<file path="config.mk">
export PLATFORM = ihp-sg13g2
export DESIGN_NAME = fetch_queue_flat
export DESIGN_NICKNAME = d
export VERILOG_FILES = /design/src/rtl/fetch_queue_pkg.sv /design/src/rtl/fetch_queue_if.sv /design/src/rtl/fetch_queue_fifo.sv /design/src/rtl/fetch_queue.sv /design/src/flat_wrapper.sv
export SDC_FILE = /design/constraint.sdc
export NUM_CORES = 1
export LEC_CHECK = 0
export ABC_AREA = 1
export BUFFER_PORTS_ARGS = -buffer_cell sg13g2_buf_2
export CORE_ASPECT_RATIO = 1.75
export CORE_MARGIN = 20
export CORE_UTILIZATION = 53
export CTS_CLUSTER_DIAMETER = 50
export DETAILED_ROUTE_END_ITERATION = 7
export PLACE_DENSITY = 0.76
export SETUP_SLACK_MARGIN = 0.02
export SLEW_MARGIN = 20
export SYNTH_ARGS = -nofsm -noshare
export SYNTH_HDL_FRONTEND = slang
export SYNTH_HIERARCHICAL = 1
export SYNTH_SLANG_ARGS = --single-unit
</file>
<file path="constraint.sdc">
create_clock -name clk_i -period 7.9 [get_ports clk_i]
set_input_delay 1.58 -clock clk_i [delete_from_list [all_inputs] [get_ports clk_i]]
set_output_delay 1.58 -clock clk_i [all_outputs]
set_load 0.01 [all_outputs]
</file>
<file path="src/rtl/fetch_queue_pkg.sv">
// Shared types and constants for the instruction-fetch queue.
package fetch_queue_pkg;

    localparam int unsigned ADDR_W           = 32;
    localparam int unsigned INST_W           = 32;
    localparam int unsigned FQ_DEPTH_DEFAULT = 4;

    localparam logic [INST_W-1:0] NOP_INSTR        = 32'h0000_0000;
    localparam logic [ADDR_W-1:0] RESET_PC_DEFAULT = 32'h0000_0000;

    typedef struct packed {
        logic [ADDR_W-1:0] pc;
        logic [INST_W-1:0] instr;
    } fq_entry_t;

    localparam int unsigned ENTRY_W = $bits(fq_entry_t);

    // IDLE: nothing in flight; BUSY: one request in flight; DROP: in flight, response to be discarded
    typedef enum logic [1:0] {
        FQ_IDLE = 2'd0,
        FQ_BUSY = 2'd1,
        FQ_DROP = 2'd2
    } fq_state_e;

    function automatic logic [ADDR_W-1:0] word_align(input logic [ADDR_W-1:0] addr);
        return addr & ~ADDR_W'(3);
    endfunction

endpackage

</file>
<file path="src/rtl/fetch_queue_if.sv">
// Instruction-memory and IF-ID facing signals of the fetch queue.
interface fetch_queue_if;
    import fetch_queue_pkg::*;

    logic              imem_req;
    logic [ADDR_W-1:0] imem_addr;
    logic              imem_ack;
    logic [INST_W-1:0] imem_rdata;
    logic              stall;
    logic              redirect;
    logic [ADDR_W-1:0] redirect_pc;
    logic              inst_valid;
    logic [INST_W-1:0] inst_out;
    logic [ADDR_W-1:0] pc_out;
    logic [ADDR_W-1:0] npc_out;

    modport master (
        output imem_req, imem_addr, inst_valid, inst_out, pc_out, npc_out,
        input  imem_ack, imem_rdata, stall, redirect, redirect_pc
    );

    modport slave (
        input  imem_req, imem_addr, inst_valid, inst_out, pc_out, npc_out,
        output imem_ack, imem_rdata, stall, redirect, redirect_pc
    );

endinterface

</file>
<file path="src/rtl/fetch_queue_fifo.sv">
// Synchronous FIFO with flush; head data is visible combinationally.
module fetch_fifo #(
    parameter int unsigned WIDTH = 64,
    parameter int unsigned DEPTH = 4
) (
    input  logic                       clk_i,
    input  logic                       rst_i,
    input  logic                       push_i,
    input  logic [WIDTH-1:0]           data_i,
    input  logic                       pop_i,
    input  logic                       flush_i,
    output logic [$clog2(DEPTH+1)-1:0] count_o,
    output logic                       full_o,
    output logic                       empty_o,
    output logic [WIDTH-1:0]           head_o
);

    localparam int unsigned PTR_W = $clog2(DEPTH);
    localparam int unsigned CNT_W = $clog2(DEPTH + 1);

    logic [WIDTH-1:0] mem_q [DEPTH];
    logic [PTR_W-1:0] rd_ptr_q;
    logic [PTR_W-1:0] wr_ptr_q;
    logic [CNT_W-1:0] count_q;
    logic             rd_en_c;
    logic             wr_en_c;

    assign empty_o = (count_q == '0);
    assign full_o  = (count_q == CNT_W'(DEPTH));
    assign rd_en_c = pop_i & ~empty_o;
    // A push into a full FIFO is accepted only when the head leaves in the same cycle
    assign wr_en_c = push_i & (~full_o | rd_en_c);
    assign count_o = count_q;
    assign head_o  = mem_q[rd_ptr_q];

    always_ff @(posedge clk_i or posedge rst_i) begin
        if (rst_i) begin
            rd_ptr_q <= '0;
            wr_ptr_q <= '0;
            count_q  <= '0;
            for (int unsigned i = 0; i < DEPTH; i++) begin
                mem_q[i] <= '0;
            end
        end else if (flush_i) begin
            rd_ptr_q <= '0;
            wr_ptr_q <= '0;
            count_q  <= '0;
        end else begin
            if (wr_en_c) begin
                mem_q[wr_ptr_q] <= data_i;
                wr_ptr_q        <= wr_ptr_q + PTR_W'(1);
            end
            if (rd_en_c) begin
                rd_ptr_q <= rd_ptr_q + PTR_W'(1);
            end
            if (wr_en_c && !rd_en_c) begin
                count_q <= count_q + CNT_W'(1);
            end else if (rd_en_c && !wr_en_c) begin
                count_q <= count_q - CNT_W'(1);
            end
        end
    end

endmodule

</file>
<file path="src/rtl/fetch_queue.sv">
// Fetch front end: owns the fetch PC, issues one request at a time and
// buffers returned instructions for IF-ID, honouring stall and redirect.
module fetch_queue
    import fetch_queue_pkg::*;
#(
    parameter int unsigned       DEPTH    = FQ_DEPTH_DEFAULT,
    parameter logic [ADDR_W-1:0] RESET_PC = RESET_PC_DEFAULT
) (
    input  logic          clk_i,
    input  logic          rst_i,
    fetch_queue_if.master bus
);

    localparam int unsigned       CNT_W   = $clog2(DEPTH + 1);
    localparam logic [ADDR_W-1:0] PC_STEP = ADDR_W'(4);

    fq_state_e         state_q;
    fq_state_e         state_d;
    logic [ADDR_W-1:0] fetch_pc_q;
    logic [ADDR_W-1:0] fetch_pc_d;
    logic [ADDR_W-1:0] req_pc_q;
    logic [ADDR_W-1:0] req_pc_d;

    logic [CNT_W-1:0]   fifo_count;
    logic               fifo_full;
    logic               fifo_empty;
    logic [ENTRY_W-1:0] fifo_head_raw;
    fq_entry_t          head_c;
    fq_entry_t          push_entry_c;

    logic pop_now_c;
    logic room_c;
    logic pop_c;
    logic issue_c;
    logic push_c;

    // Issue needs room counting the head that is about to be popped this cycle
    assign pop_now_c = bus.inst_valid & ~bus.stall;
    assign room_c    = (32'(fifo_count) + 32'(pop_now_c)) < DEPTH;
    assign pop_c     = pop_now_c & ~bus.redirect;

    assign push_entry_c.pc    = req_pc_q;
    assign push_entry_c.instr = bus.imem_rdata;
    assign head_c             = fq_entry_t'(fifo_head_raw);

    fetch_fifo #(
        .WIDTH (ENTRY_W),
        .DEPTH (DEPTH)
    ) u_fifo (
        .clk_i   (clk_i),
        .rst_i   (rst_i),
        .push_i  (push_c),
        .data_i  (push_entry_c),
        .pop_i   (pop_c),
        .flush_i (bus.redirect),
        .count_o (fifo_count),
        .full_o  (fifo_full),
        .empty_o (fifo_empty),
        .head_o  (fifo_head_raw)
    );

    always_ff @(posedge clk_i or posedge rst_i) begin
        if (rst_i) begin
            state_q    <= FQ_IDLE;
            fetch_pc_q <= RESET_PC;
            req_pc_q   <= RESET_PC;
        end else begin
            state_q    <= state_d;
            fetch_pc_q <= fetch_pc_d;
            req_pc_q   <= req_pc_d;
        end
    end

    // Request tracking; redirect overrides the PC and turns an in-flight request into a drop
    always_comb begin
        state_d    = state_q;
        fetch_pc_d = fetch_pc_q;
        req_pc_d   = req_pc_q;
        issue_c    = 1'b0;
        push_c     = 1'b0;

        unique case (state_q)
            FQ_IDLE: begin
                if (!rst_i && !bus.redirect && room_c) begin
                    issue_c    = 1'b1;
                    state_d    = FQ_BUSY;
                    req_pc_d   = fetch_pc_q;
                    fetch_pc_d = fetch_pc_q + PC_STEP;
                end
            end
            FQ_BUSY: begin
                if (bus.imem_ack) begin
                    state_d = FQ_IDLE;
                    push_c  = ~bus.redirect;
                end else if (bus.redirect) begin
                    state_d = FQ_DROP;
                end
            end
            FQ_DROP: begin
                if (bus.imem_ack) begin
                    state_d = FQ_IDLE;
                end
            end
            default: state_d = FQ_IDLE;
        endcase

        if (bus.redirect) begin
            fetch_pc_d = word_align(bus.redirect_pc);
        end
    end

    assign bus.imem_req   = issue_c;
    assign bus.imem_addr  = fetch_pc_q;
    assign bus.inst_valid = ~fifo_empty;
    assign bus.inst_out   = fifo_empty ? NOP_INSTR : head_c.instr;
    assign bus.pc_out     = fifo_empty ? '0 : head_c.pc;
    assign bus.npc_out    = fifo_empty ? '0 : head_c.pc + PC_STEP;

    // Issue reserves a slot, so a push can never land on a full FIFO without a pop
    assert property (@(posedge clk_i) disable iff (rst_i) push_c |-> (!fifo_full || pop_c));

endmodule

</file>
<file path="src/flat_wrapper.sv">
// flat-port wrapper written by rule: the top's interface ports become plain ports
module fetch_queue_flat import fetch_queue_pkg::*;
#(
    parameter int unsigned       DEPTH    = FQ_DEPTH_DEFAULT,
    parameter logic [ADDR_W-1:0] RESET_PC = RESET_PC_DEFAULT
)
  (clk_i, rst_i, bus_imem_req, bus_imem_addr, bus_inst_valid, bus_inst_out, bus_pc_out, bus_npc_out, bus_imem_ack, bus_imem_rdata, bus_stall, bus_redirect, bus_redirect_pc);
  fetch_queue_if bus_i ();
  input  logic clk_i;
  input  logic rst_i;
  output wire logic [$bits(bus_i.imem_req)-1:0] bus_imem_req;
  output wire logic [$bits(bus_i.imem_addr)-1:0] bus_imem_addr;
  output wire logic [$bits(bus_i.inst_valid)-1:0] bus_inst_valid;
  output wire logic [$bits(bus_i.inst_out)-1:0] bus_inst_out;
  output wire logic [$bits(bus_i.pc_out)-1:0] bus_pc_out;
  output wire logic [$bits(bus_i.npc_out)-1:0] bus_npc_out;
  input wire logic [$bits(bus_i.imem_ack)-1:0] bus_imem_ack;
  input wire logic [$bits(bus_i.imem_rdata)-1:0] bus_imem_rdata;
  input wire logic [$bits(bus_i.stall)-1:0] bus_stall;
  input wire logic [$bits(bus_i.redirect)-1:0] bus_redirect;
  input wire logic [$bits(bus_i.redirect_pc)-1:0] bus_redirect_pc;
  assign bus_imem_req = bus_i.imem_req;
  assign bus_imem_addr = bus_i.imem_addr;
  assign bus_inst_valid = bus_i.inst_valid;
  assign bus_inst_out = bus_i.inst_out;
  assign bus_pc_out = bus_i.pc_out;
  assign bus_npc_out = bus_i.npc_out;
  assign bus_i.imem_ack = bus_imem_ack;
  assign bus_i.imem_rdata = bus_imem_rdata;
  assign bus_i.stall = bus_stall;
  assign bus_i.redirect = bus_redirect;
  assign bus_i.redirect_pc = bus_redirect_pc;
  fetch_queue #(.DEPTH(DEPTH), .RESET_PC(RESET_PC)) u_core (.clk_i(clk_i), .rst_i(rst_i), .bus(bus_i));
endmodule
</file>
Word level (Yosys, flattened, before mapping)
Index checks and enable logic that the tools add are counted.
{"block": "classes", "n_addsub": 7, "n_bitwise": 11, "n_eq_ne": 6, "reduce_logical": 20, "magnitude_cmp": 4, "muxes": 28}
{"cell": "$bwmux 256", "count": 1}
{"cell": "$mux 32", "count": 6}
{"cell": "$mux 64", "count": 3}
{"cell": "$bmux 64 s2", "count": 1}
{"cell": "$demux 64 s2", "count": 1}
{"cell": "$add 32x3->32 const B", "count": 2}
{"cell": "$lt 32x3->1 const B", "count": 1}
{"cell": "$mux 2", "count": 8}
{"cell": "$mux 3", "count": 3}
{"cell": "$reduce_bool 2->1", "count": 4}
{"cell": "$ge 3x3->1 const B", "count": 2}
{"cell": "$not 2->3", "count": 2}
{"cell": "$pmux 2 s3", "count": 1}
{"cell": "$reduce_and 2->1", "count": 3}
{"cell": "$logic_and 1x1->1", "count": 5}
{"cell": "$add 2x1->2 const B", "count": 2}
{"cell": "$add 3x1->4", "count": 1}
{"cell": "$and 1x1->1", "count": 4}
{"cell": "$logic_not 1->1", "count": 4}
{"cell": "$mux 1", "count": 4}
{"cell": "$not 1->1", "count": 4}
{"cell": "$add 3x1->3 const B", "count": 1}
{"cell": "$eq 3x3->1 const B", "count": 1}
{"cell": "$logic_not 3->1", "count": 1}
{"cell": "11 further kinds", "count": 11}
{"block": "totals", "ff_bits": 329, "input_bits": 69}

Longest topological paths before layout
Gate-level depths: netlist (run 1).
{"block": "logic_depth", "depth_word": 12, "mapped_depth": 21, "depth_no_buf": 18}

Cells and area by module
The synthesis (run 1) kept the hierarchy.
{"mod": "fetch_fifo", "cells_per_inst": 1316, "area_per_inst_um2": 21806.7, "n_inst": 1, "seq_area_each_um2": 12884.1}
{"mod": "fetch_queue", "cells_per_inst": 512, "area_per_inst_um2": 6861.1, "n_inst": 1, "seq_area_each_um2": 3037.3}

Worst setup path before layout (run 1)
Ideal clock, no wire load.
{"block": "synth_path", "path_type": "register -> output", "from": "register u_core.u_fifo.rd_ptr_q[0]", "to": "output port bus_npc_out[31]", "path_buffers": 3, "arrival_ns": 2.916, "path_slack_ns": 3.404, "path_stages_with_launch": 22, "path_cell_list": "dfrbpq_1 > buf_1 > inv_1 > buf_1 > buf_1 > nand2_1 > a22oi_1 > nand2_1 > nor3_1 > nand4_1 > nor3_2 > nand4_1 > nor3_1 > nand4_1 > nor3_2 > nand3_1 > nor3_1 > nand3_1 > nor3_2 > nand2_1 > nand2_1 > nor2b_1"}
{"block": "synth_via", "elab_chain_len": 6}
{"item": "start, declared", "line": "fetch_queue_fifo.sv:22", "rtl": "logic [PTR_W-1:0] rd_ptr_q;"}
{"item": "start signal, assigned", "line": "fetch_queue_fifo.sv:54", "rtl": "rd_ptr_q <= rd_ptr_q + PTR_W'(1);"}
{"item": "$not 2->3 (not written as such)", "line": "fetch_queue_fifo.sv:34", "rtl": "assign head_o = mem_q[rd_ptr_q];"}
{"item": "$bmux 64 s2", "line": "fetch_queue_fifo.sv:34"}
{"item": "$mux 64 (not written as such) (2 in a row)", "line": "fetch_queue_fifo.sv:34"}
{"item": "named net u_core.fifo_head_raw[34]", "line": "fetch_queue.sv:27", "rtl": "logic [ENTRY_W-1:0] fifo_head_raw;"}
{"item": "$add 32x3->32", "line": "fetch_queue.sv:117", "rtl": "assign bus.npc_out = fifo_empty ? '0 : head_c.pc + PC_STEP;"}
{"item": "$mux 32", "line": "fetch_queue.sv:117"}
{"item": "end, declared", "line": "flat_wrapper.sv:16", "rtl": "output wire logic [$bits(bus_i.npc_out)-1:0] bus_npc_out;"}
The timed path passes the listed nets, and every way through them passes these cells. The select of a mux whose other input is x is not followed.

Final worst setup path (run 1)
Same ends and word-level chain as after synthesis.

==> out/qor.txt, run 1 <==
Status = complete, no violations
Worst skew pair latency = 0.28 ns
Pins over their fanout limit = 0
Final setup violation count = 0
# IOs = 199
CTS root buffer = buf_16
Vias = 14100
Vias in the first global route = 13800
Slowest stage cell, crit path = nand4_1
Period utilisation layout = 75.5%
Slew @ Worst Pin = 0.381 ns
Slowest Stage Delay on Critical Path = 0.38 ns
Clock slew at reported path FFs = 0.02 ns
CP Data Required Time = 6.32 ns
Residual DRC = 0
Final min period = 5.96 ns
Crit-path cells = inv_1 -> buf_1 -> nand2_1 -> a22oi_1 -> nand2_1 -> nor3_1 -> nand4_1 -> nor3_2 -> nand4_1 -> nor3_1 -> nand4_1 -> nor3_2 -> nand3_1 -> nor3_1 -> nand3_1 -> nor3_2 -> nand2_1 -> nand2_1 -> nor2b_1 -> buf_2
P_leak = 1440 nW
Crit. End Element = primary output
Post-CTS setup repair buffer count = 0
Via/cell ratio = 6.46
Share of cells above drive strength 1 = 12.4%
Maximum vdd ir drop = 5.71 mV
CTS H-tree lvls = 3
Most frequent cells in the layout = nand2_1, dfrbpq_1, a21oi_1
Worst Path Max Fanout = 8
Setup crit start kind = flip-flop
Post-Syn Area per Cell = 15.7 sq um
Die Height = 348 um
GRT Residual Overflow = 0
Clock sink count = 325
Antenna violations before repair = 0
Global-route wire length before repair = 93.0 mm
Setup Skew = 0.00633 ns
Hold buffer count at cts = 0
Antenna diode count = 0
Final WS setup = 1.94 ns
Total wire length = 59.9 mm
Row cnt = 80
Mapped Cells = 1827
Number of fill cells = 2646
Hold Path Class = reg -> reg
DRT Pass-1 Iters = 5
Initial DRC Count = 799
Per-cell routed wire length = 27.4 um
Synth-to-Final Area Change = 16.5%
Fin. Hold Viols = 0
Tapcells = 0
Buf/Inv on CP = 3
TritonCTS buffer count = 52
Critical Setup Path Class = reg -> out
Pwr Total = 5.52 mW
Placed Area = 30700 sq um
Post-CTS sizing = 0
GPL Wtd Cong = 0.542
DRT Metal2 WL = 32.5 mm
Pwr dens = 165 nW/um^2
Worst slew margin = 84.8%
Initial Utilization = 54.1%
Yosys warns = 5
Max Clk Rate = 0.168 GHz
I/O Buffers = 194
Antenna viol nets, final = 0
RSZ-0062 raised after global routing = false
DR WL Metal3 = 24.1 mm
Final HPWL DP = 46.2 mm
Final slew viol count = 0
Gr usage total = 10.5%
CP delay by family, top = simple AND/OR/NAND/NOR gates
Core area = 53000 sq um
Commonest non-fill, non-tap cell in the layout = nand2_1
Placed cell count = 2120
Cell Count, Final, Fillers Out = 2183
Die Wd = 216 um
Post-layout nets = 2243
Cell area after synthesis = 28700 sq um
Cell area after layout = 33400 sq um
CP dominant cell by count = nand2_1
Die area = 75000 sq um
Pre-CTS WS = 2.17 ns
Max Cap Viol = 0
Routed wl Metal4 = 3.22 mm
Final TNS setup = 0 ns
Largest net degree at the start of global routing = 9
Critical Path AT = 4.38 ns
Clock Tree Buf Depth = 3
CTS tree = done
-- power breakdown --
part | switching (mW) | internal [mW] | total (mW)
clock network | 0.505 | 1.09 | 1.59
logic | 0.700 | 0.442 | 1.14
registers | 0.127 | 2.66 | 2.78
-- metal layers --
layer	part of all wire [%]	vias to the layer above	track usage [%]
Metal5	0.060	-	0
Metal4	5.4	4	0.522
Metal3	40	451	14.7
Metal2	54	6598	28.1
Metal1	-	7041	-
-- stage by stage --
| stage | util [%] | hold slack (ns) |
|---|---|---|
| after floorplan | - | 0.268 |
| after global placement | 57.9 | 0.277 |
| after detailed placement | 57.9 | 0.282 |
| after CTS | 63.0 | 0.289 |
| after global routing | 63.0 | 0.299 |
| final | 63.0 | 0.289 |
-- worst register-to-register path, stage by stage (launching register included) --
cell and delay, ns:
dfrbpq_1 0.22, nand3_1 0.14, nor3_2 0.16, nand4_1 0.29, nor3_2 0.19, nand4_1 0.28
nor3_2 0.23, nand4_1 0.32, nor3_2 0.22, nand4_1 0.34, nor3_2 0.27, nand3_1 0.17
nand2_1 0.06, nand3_1 0.08, nand2_1 0.04
-- sequential cells by signal (all words and copies together), names as in the netlist --
name and flops:
u_core/bus.imem_addr 30, u_core/req_pc_q 30, u_core/state_q 2, u_core/u_fifo/wr_ptr_q 2, u_core/u_fifo/count_o 3, u_core/u_fifo/rd_ptr_q 2
u_core/u_fifo/mem_q 256
-- final timing paths --
path / startpoint / end / slack (ns) / cells past startpoint
hold / removal: u_core/u_fifo/mem_q[51] / u_core/u_fifo/mem_q[51] / 0.29 / 2
min in group asynchronous: rst_i / u_core/req_pc_q[20] / 1.58 / 2
setup / recovery: u_core/u_fifo/rd_ptr_q[0] / bus_npc_out[31] / 1.94 / 20
max in group asynchronous: rst_i / u_core/u_fifo/mem_q[255] / 5.00 / 7
setup reg to reg: u_core/bus.imem_addr[2] / u_core/bus.imem_addr[31] / 4.78 / 14
hold reg to reg: u_core/u_fifo/mem_q[51] / u_core/u_fifo/mem_q[51] / 0.29 / 2
-- layout make-up --
cell class                      instances  area, sq um  area share [%]
Clock buffer                           60         2680            8.02
Clock inverter                          3         23.6          0.0706
Inverter                              139          757            2.27
Multi-Input combinational cell       1231        10600            31.7
Sequential cell                       325        15900            47.7
Tie cell                                4         29.0          0.0869
Timing Repair Buffer                  421         3410            10.2
(Power assumes the default switching activity.)
==> run 2, diff against run 1 <==
--- a/config.mk
+++ b/config.mk
@@ -12,7 +12,7 @@
 export CORE_UTILIZATION = 53
 export CTS_CLUSTER_DIAMETER = 50
 export DETAILED_ROUTE_END_ITERATION = 7
-export PLACE_DENSITY = 0.76
+export PLACE_DENSITY = 0.79
 export SETUP_SLACK_MARGIN = 0.02
 export SLEW_MARGIN = 20
 export SYNTH_ARGS = -nofsm -noshare
==> constraint.sdc (replaced) <==
create_clock -name clk_i -period 4.8 [get_ports clk_i]
set_input_delay 0.96 -clock clk_i [delete_from_list [all_inputs] [get_ports clk_i]]
set_output_delay 0.96 -clock clk_i [all_outputs]
set_load 0.01 [all_outputs]
==> run 2 against run 1 <==
  * Worst setup slack worse by 1.6 ns
  * Final area up 0.57%
  * Wire length increased by 0.77%
  * Sequential share of layout area decreased by 0.27 points
  * Worst hold slack worse by 0.0017 ns
  * Non-clock buffer count increased by 20
  * First-iteration DRC count increased by 5.5%
  * Cell count increased by 0.92%
  * Total power up 65%
  * Clock power increased by 65%
  * Clock skew grew 0.0048 ns
  * Clock-buffer cell count is 1 lower
==> out/qor.txt, run 2 (synthesis gave the netlist of run 1 again) <==
Comb pwr share = 20.8%
Fin Hold WS = 0.287 ns
CTS H-tree lvls = 3
Final WS setup = 0.300 ns
I/O Buffers = 194
Max Clk Rate = 0.222 GHz
Crit. End Element = primary output
Fin. Hold Viols = 0
Per-cell routed wire length = 27.4 um
Period utilisation layout = 93.8%
Cell Count, Final, Fillers Out = 2203
Gr usage total = 10.5%
Die Height = 348 um
GRT Residual Overflow = 0
TritonCTS buffer count = 52
Total wire length = 60.4 mm
Clock slew at reported path FFs = 0.02 ns
Hold Startpoint = u_core/u_fifo/mem_q[200]
Clock Tree Buf Depth = 3
FF-to-FF Start = u_core/bus.imem_addr[2]
Largest register FFs = 256
Post-layout nets = 2263
Critical Setup Path Class = reg -> out
Initial DRC Count = 843
Hold path depth = 2
Internal = 6.88 mW
Hold Path Class = reg -> reg
Slowest stage cell, crit path = nand3_1
# IOs = 199
Cell area after layout = 33600 sq um
Die area = 75000 sq um
Tapcells = 0
Pre-CTS WS = -0.215 ns
Crit-path cells = inv_1 -> buf_2 -> nand2_1 -> a22oi_1 -> nand2_1 -> nor3_2 -> nand4_1 -> buf_2 -> nor3_2 -> nand4_1 -> buf_4 -> nor3_2 -> nand4_1 -> buf_4 -> nor3_2 -> nand3_1 -> buf_4 -> nor3_2 -> nand3_1 -> nor3_2 -> nand2_1 -> nand2_1 -> nor2b_1 -> buf_2
Critical Path AT = 3.54 ns
Largest net degree at the start of global routing = 9
Slew @ Worst Pin = 0.494 ns
Placed Area = 30800 sq um
Setup crit start kind = flip-flop
Clock Power Share = 28.8%
Worst Path Max Fanout = 8
Max Cap Viol = 0
R2R depth = 14
Share of cells above drive strength 1 = 12.8%
Via/cell ratio = 6.50
Residual DRC = 0
Buf/Inv on CP = 7
Row cnt = 80
Core area = 53000 sq um
Placed cell count = 2127
CP Data Required Time = 3.84 ns
Antenna viol nets, final = 0
Synth-to-Final Area Change = 17.2%
RSZ-0062 raised after global routing = false
CTS tree = done
Antenna violations before repair = 0
Maximum vdd ir drop = 2.96 mV
Die Wd = 216 um
Worst skew pair latency = 0.28 ns
CP delay by family, top = simple AND/OR/NAND/NOR gates
Commonest non-fill, non-tap cell in the layout = nand2_1
CTS root buffer = buf_16
GPL Wtd Cong = 0.531
Sequential power share = 50.4%
Slowest Stage Delay on Critical Path = 0.20 ns
Switching Fraction = 24.4%
Setup Skew = 0.0111 ns
Stages on worst setup path = 24
Global-route wire length before repair = 93.1 mm
Final min period = 4.50 ns
Pwr dens = 271 nW/um^2
Vias = 14300
Pins over their fanout limit = 0
Status = complete, no violations
Crit path launch = u_core/u_fifo/rd_ptr_q[0]
Final setup violation count = 0
Final slew viol count = 0
CP dominant cell by count = nor3_2
Most frequent cells in the layout = nand2_1, dfrbpq_1, buf_1
Final HPWL DP = 46.5 mm
DRT Pass-1 Iters = 4
Initial Utilization = 54.1%
Hold buffer count at cts = 0
Sw Pwr = 2.21 mW
Vias in the first global route = 13800
Antenna diode count = 0
Clock sink count = 325
P_leak = 1430 nW
Largest register by flop count = u_core/u_fifo/mem_q
Worst slew margin = 80.3%
-- run 2: cell count changes in the layout (fill, tap and decap cells not counted), sizes merged --
cell  delta
inv      +1
buf     +19
-- run 2: area by class of cell --
class	instances	area, sq um
inverters	139	758
clock inverters	4	34.5
clock buffers	59	2650
repair buffers	441	3590
fillers	2614	19400
tie cells	4	29.0
flip-flops and latches	325	15900
multi-input cells	1231	10600
-- run 2: repair_timing --
item / in CTS / in global routing
resized for setup: 2 / 3
pin swaps: 1 / 5
setup buffers: 3 / 10
gates cloned: 0 / 0
endpoints found under the setup margin: 9 / 6
-- run 2: power groups by stage --
stage | Combinational [mW] | Sequential (mW) | Clock [mW]
floorplan | 1.12 | 4.56 | 0
global placement | 1.84 | 4.60 | 0
detailed placement | 1.87 | 4.61 | 0
CTS | 1.90 | 4.59 | 2.63
global route | 2.10 | 4.62 | 2.73
finish | 1.89 | 4.58 | 2.62
-- run 2: metrics by stage --
stage	power [mW]	util [%]	TNS (ns)
floorplan	5.68	-	0
global placement	6.44	58.0	-0.0761
detailed placement	6.49	58.0	-0.525
CTS	9.11	63.2	0
global route	9.45	63.4	0
finish	9.09	63.4	0
-- run 2: path summary, 6_finish.rpt --
check	endpoint	slack, ns
worst min register to register	u_core/u_fifo/mem_q[200]	0.29
min in group asynchronous	u_core/u_fifo/count_o[2]	0.96
worst max register to register	u_core/bus.imem_addr[31]	1.65
max in group asynchronous	u_core/u_fifo/mem_q[133]	2.73
worst max-delay path	bus_npc_out[31]	0.30
worst min-delay path	u_core/u_fifo/mem_q[200]	0.29
-- run 2: worst min-delay path, cell delays in order (launching register included) --
cell      delay, ns
dfrbpq_1       0.17
nand2_1        0.04
o21ai_1        0.04
-- run 2: routing by layer --
layer / vias up / GRT usage [%] / wire length (um)
Metal2: 6813 / 27.5 / 32700
Metal1: 7058 / - / -
Metal3: 458 / 15.0 / 24400
Metal5: - / 0 / 0
Metal4: 0 / 0.511 / 3220
==> run 3, diff against run 2 <==
==> constraint.sdc (replaced) <==
create_clock -name clk_i -period 4.8 [get_ports clk_i]
set_input_delay 0.96 -clock clk_i [delete_from_list [all_inputs] [get_ports clk_i]]
set_output_delay 0.96 -clock clk_i [all_outputs]
set_load 0.05 [all_outputs]
==> run 3 against run 2 <==
  * Die area did not move
  * Global-route usage rose by 0.093 points
  * Sequential power barely moved
  * Clock power barely moved
  * First-iteration DRC count rose by 0.71%
  * Core utilization rose by 0.11 points
  * Non-clock buffer count rose by 5
  * Highest routed layer unchanged
  * Flip-flop and latch count did not move
==> out/qor.txt, run 3 (synthesis gave the netlist of run 1 again) <==
Largest net degree at the start of global routing = 9
Die Height = 348 um
Residual DRC = 0
Maximum vdd ir drop = 4.26 mV
Post-layout nets = 2268
Pre-CTS WS = -0.0222 ns
Row cnt = 80
P_leak = 1430 nW
CTS tree = done
Via/cell ratio = 6.58
Number of fill cells = 2620
TritonCTS buffer count = 52
Die Wd = 216 um
Pwr Total = 9.80 mW
Gr usage total = 10.5%
Clock sink count = 325
Setup Skew = 0.00632 ns
Area occupied by multi-input gates = 10600 sq um
Sequential cell area = 15900 sq um
Commonest non-fill, non-tap cell in the layout = nand2_1
Worst slew margin = 83.4%
Critical Path AT = 3.56 ns
Synth-to-Final Area Change = 17.4%
Initial Utilization = 54.1%
Worst skew pair latency = 0.28 ns
Max Clk Rate = 0.221 GHz
Fin. Hold Viols = 0
Pins over their fanout limit = 0
CP Data Required Time = 3.84 ns
Max Cap Viol = 0
Vias in the first global route = 13900
DR WL Metal3 = 24.4 mm
Final WS setup = 0.282 ns
DRT Metal2 WL = 32.1 mm
Worst Path Max Fanout = 8
DRT Pass-1 Iters = 5
Final slew viol count = 0
Die area = 75000 sq um
Tapcells = 0
GPL Wtd Cong = 0.532
Share of cells above drive strength 1 = 12.9%
Global-route wire length before repair = 93.9 mm
Status = complete, no violations
Routed wl Metal4 = 4.18 mm
Setup crit start kind = flip-flop
Total wire length = 60.8 mm
# IOs = 199
Switching Fraction = 29.4%
Period utilisation layout = 94.1%
Critical Setup Path Class = reg -> out
Utilization after layout = 63.5%
Core area = 53000 sq um
Clock Tree Buf Depth = 3
Internal = 6.92 mW
Largest register FFs = 256
Crit. End Element = primary output
CTS root buffer = buf_16
Sequential power share = 46.8%
Hold Path Class = reg -> reg
Comb pwr share = 26.4%
Antenna diode count = 0
Antenna viol nets, final = 0
GRT Residual Overflow = 0
Initial DRC Count = 849
Largest register by flop count = u_core/u_fifo/mem_q
I/O Buffers = 194
Vias = 14500
Highest routed layer = Metal4
Slew @ Worst Pin = 0.416 ns
Clock slew at reported path FFs = 0.02 ns
Final TNS setup = 0 ns
Final HPWL DP = 47.0 mm
Most frequent cells in the layout = nand2_1, dfrbpq_1, buf_1
Final setup violation count = 0
Pwr dens = 291 nW/um^2
Sw Pwr = 2.88 mW
Final min period = 4.52 ns
Antenna violations before repair = 0
Per-cell routed wire length = 27.5 um
Clock Power Share = 26.8%
CTS H-tree lvls = 3
-- run 3: area by class of cell --
type,instances,area share (%)
timing repair buffer,446,10.8
sequential,325,47.3
inverter,139,2.26
tie,4,0.0863
clock inverter,5,0.0971
clock buffer,60,7.96
multi-input combinational,1231,31.5
-- run 3: worst paths after layout --
kind / to / from / slack (ns) / cells after the start
max reg2reg: u_core/bus.imem_addr[31] / u_core/bus.imem_addr[2] / 1.67 / 14
min in group asynchronous: u_core/u_fifo/mem_q[55] / rst_i / 0.97 / 2
max: bus_npc_out[31] / u_core/u_fifo/rd_ptr_q[0] / 0.28 / 23
min reg2reg: u_core/u_fifo/mem_q[28] / u_core/u_fifo/mem_q[28] / 0.29 / 2
min: u_core/u_fifo/mem_q[28] / u_core/u_fifo/mem_q[28] / 0.29 / 2
max in group asynchronous: u_core/u_fifo/mem_q[229] / rst_i / 2.63 / 7
-- run 3: critical path, cell delays in order (launching register included) --
cell,delay [ns]
dfrbpq_1,0.20
buf_1,0.18
a21oi_1,0.11
a22oi_1,0.21
nand2_2,0.12
nor3_2,0.16
nand4_1,0.14
buf_2,0.12
nor3_2,0.14
nand4_1,0.19
nor3_1,0.12
buf_2,0.14
nand4_1,0.11
buf_4,0.12
nor3_2,0.12
nand3_1,0.13
buf_4,0.12
nor3_2,0.13
nand3_1,0.16
nor3_2,0.17
nand2_1,0.10
nand2_1,0.05
nor2b_1,0.10
buf_4,0.14
-- run 3: per-layer routing --
metal,track usage [%],up-vias
Metal2,27.9,6880
Metal1,-,7089
Metal3,14.8,579
Metal4,0.723,0
Metal5,0,-
-- run 3: stage by stage --
step	instance area (sq um)	hold WS (ns)	std cells
detailed placement	30800	0.281	2128
floorplan	28700	0.268	1830
global route	33600	0.298	2210
global placement	30800	0.277	2128
CTS	33500	0.289	2197
finish	33600	0.288	2210
-- run 3: repair_timing --
item                       CTS  global route
setup buffers                4            13
gates resized for setup      2             9
hold buffers                 0             0
pin swaps                    1             6
setup endpoints to repair    7             6
-- run 3: power groups by stage --
stage	clock (mW)	sequential, mW	combinational [mW]
2_1_floorplan	0	4.63	1.72
3_3_place_gp	0	4.60	2.52
3_5_place_dp	0	4.61	2.57
4_1_cts	2.64	4.59	2.58
5_1_grt	2.73	4.63	2.80
6_report	2.63	4.58	2.59
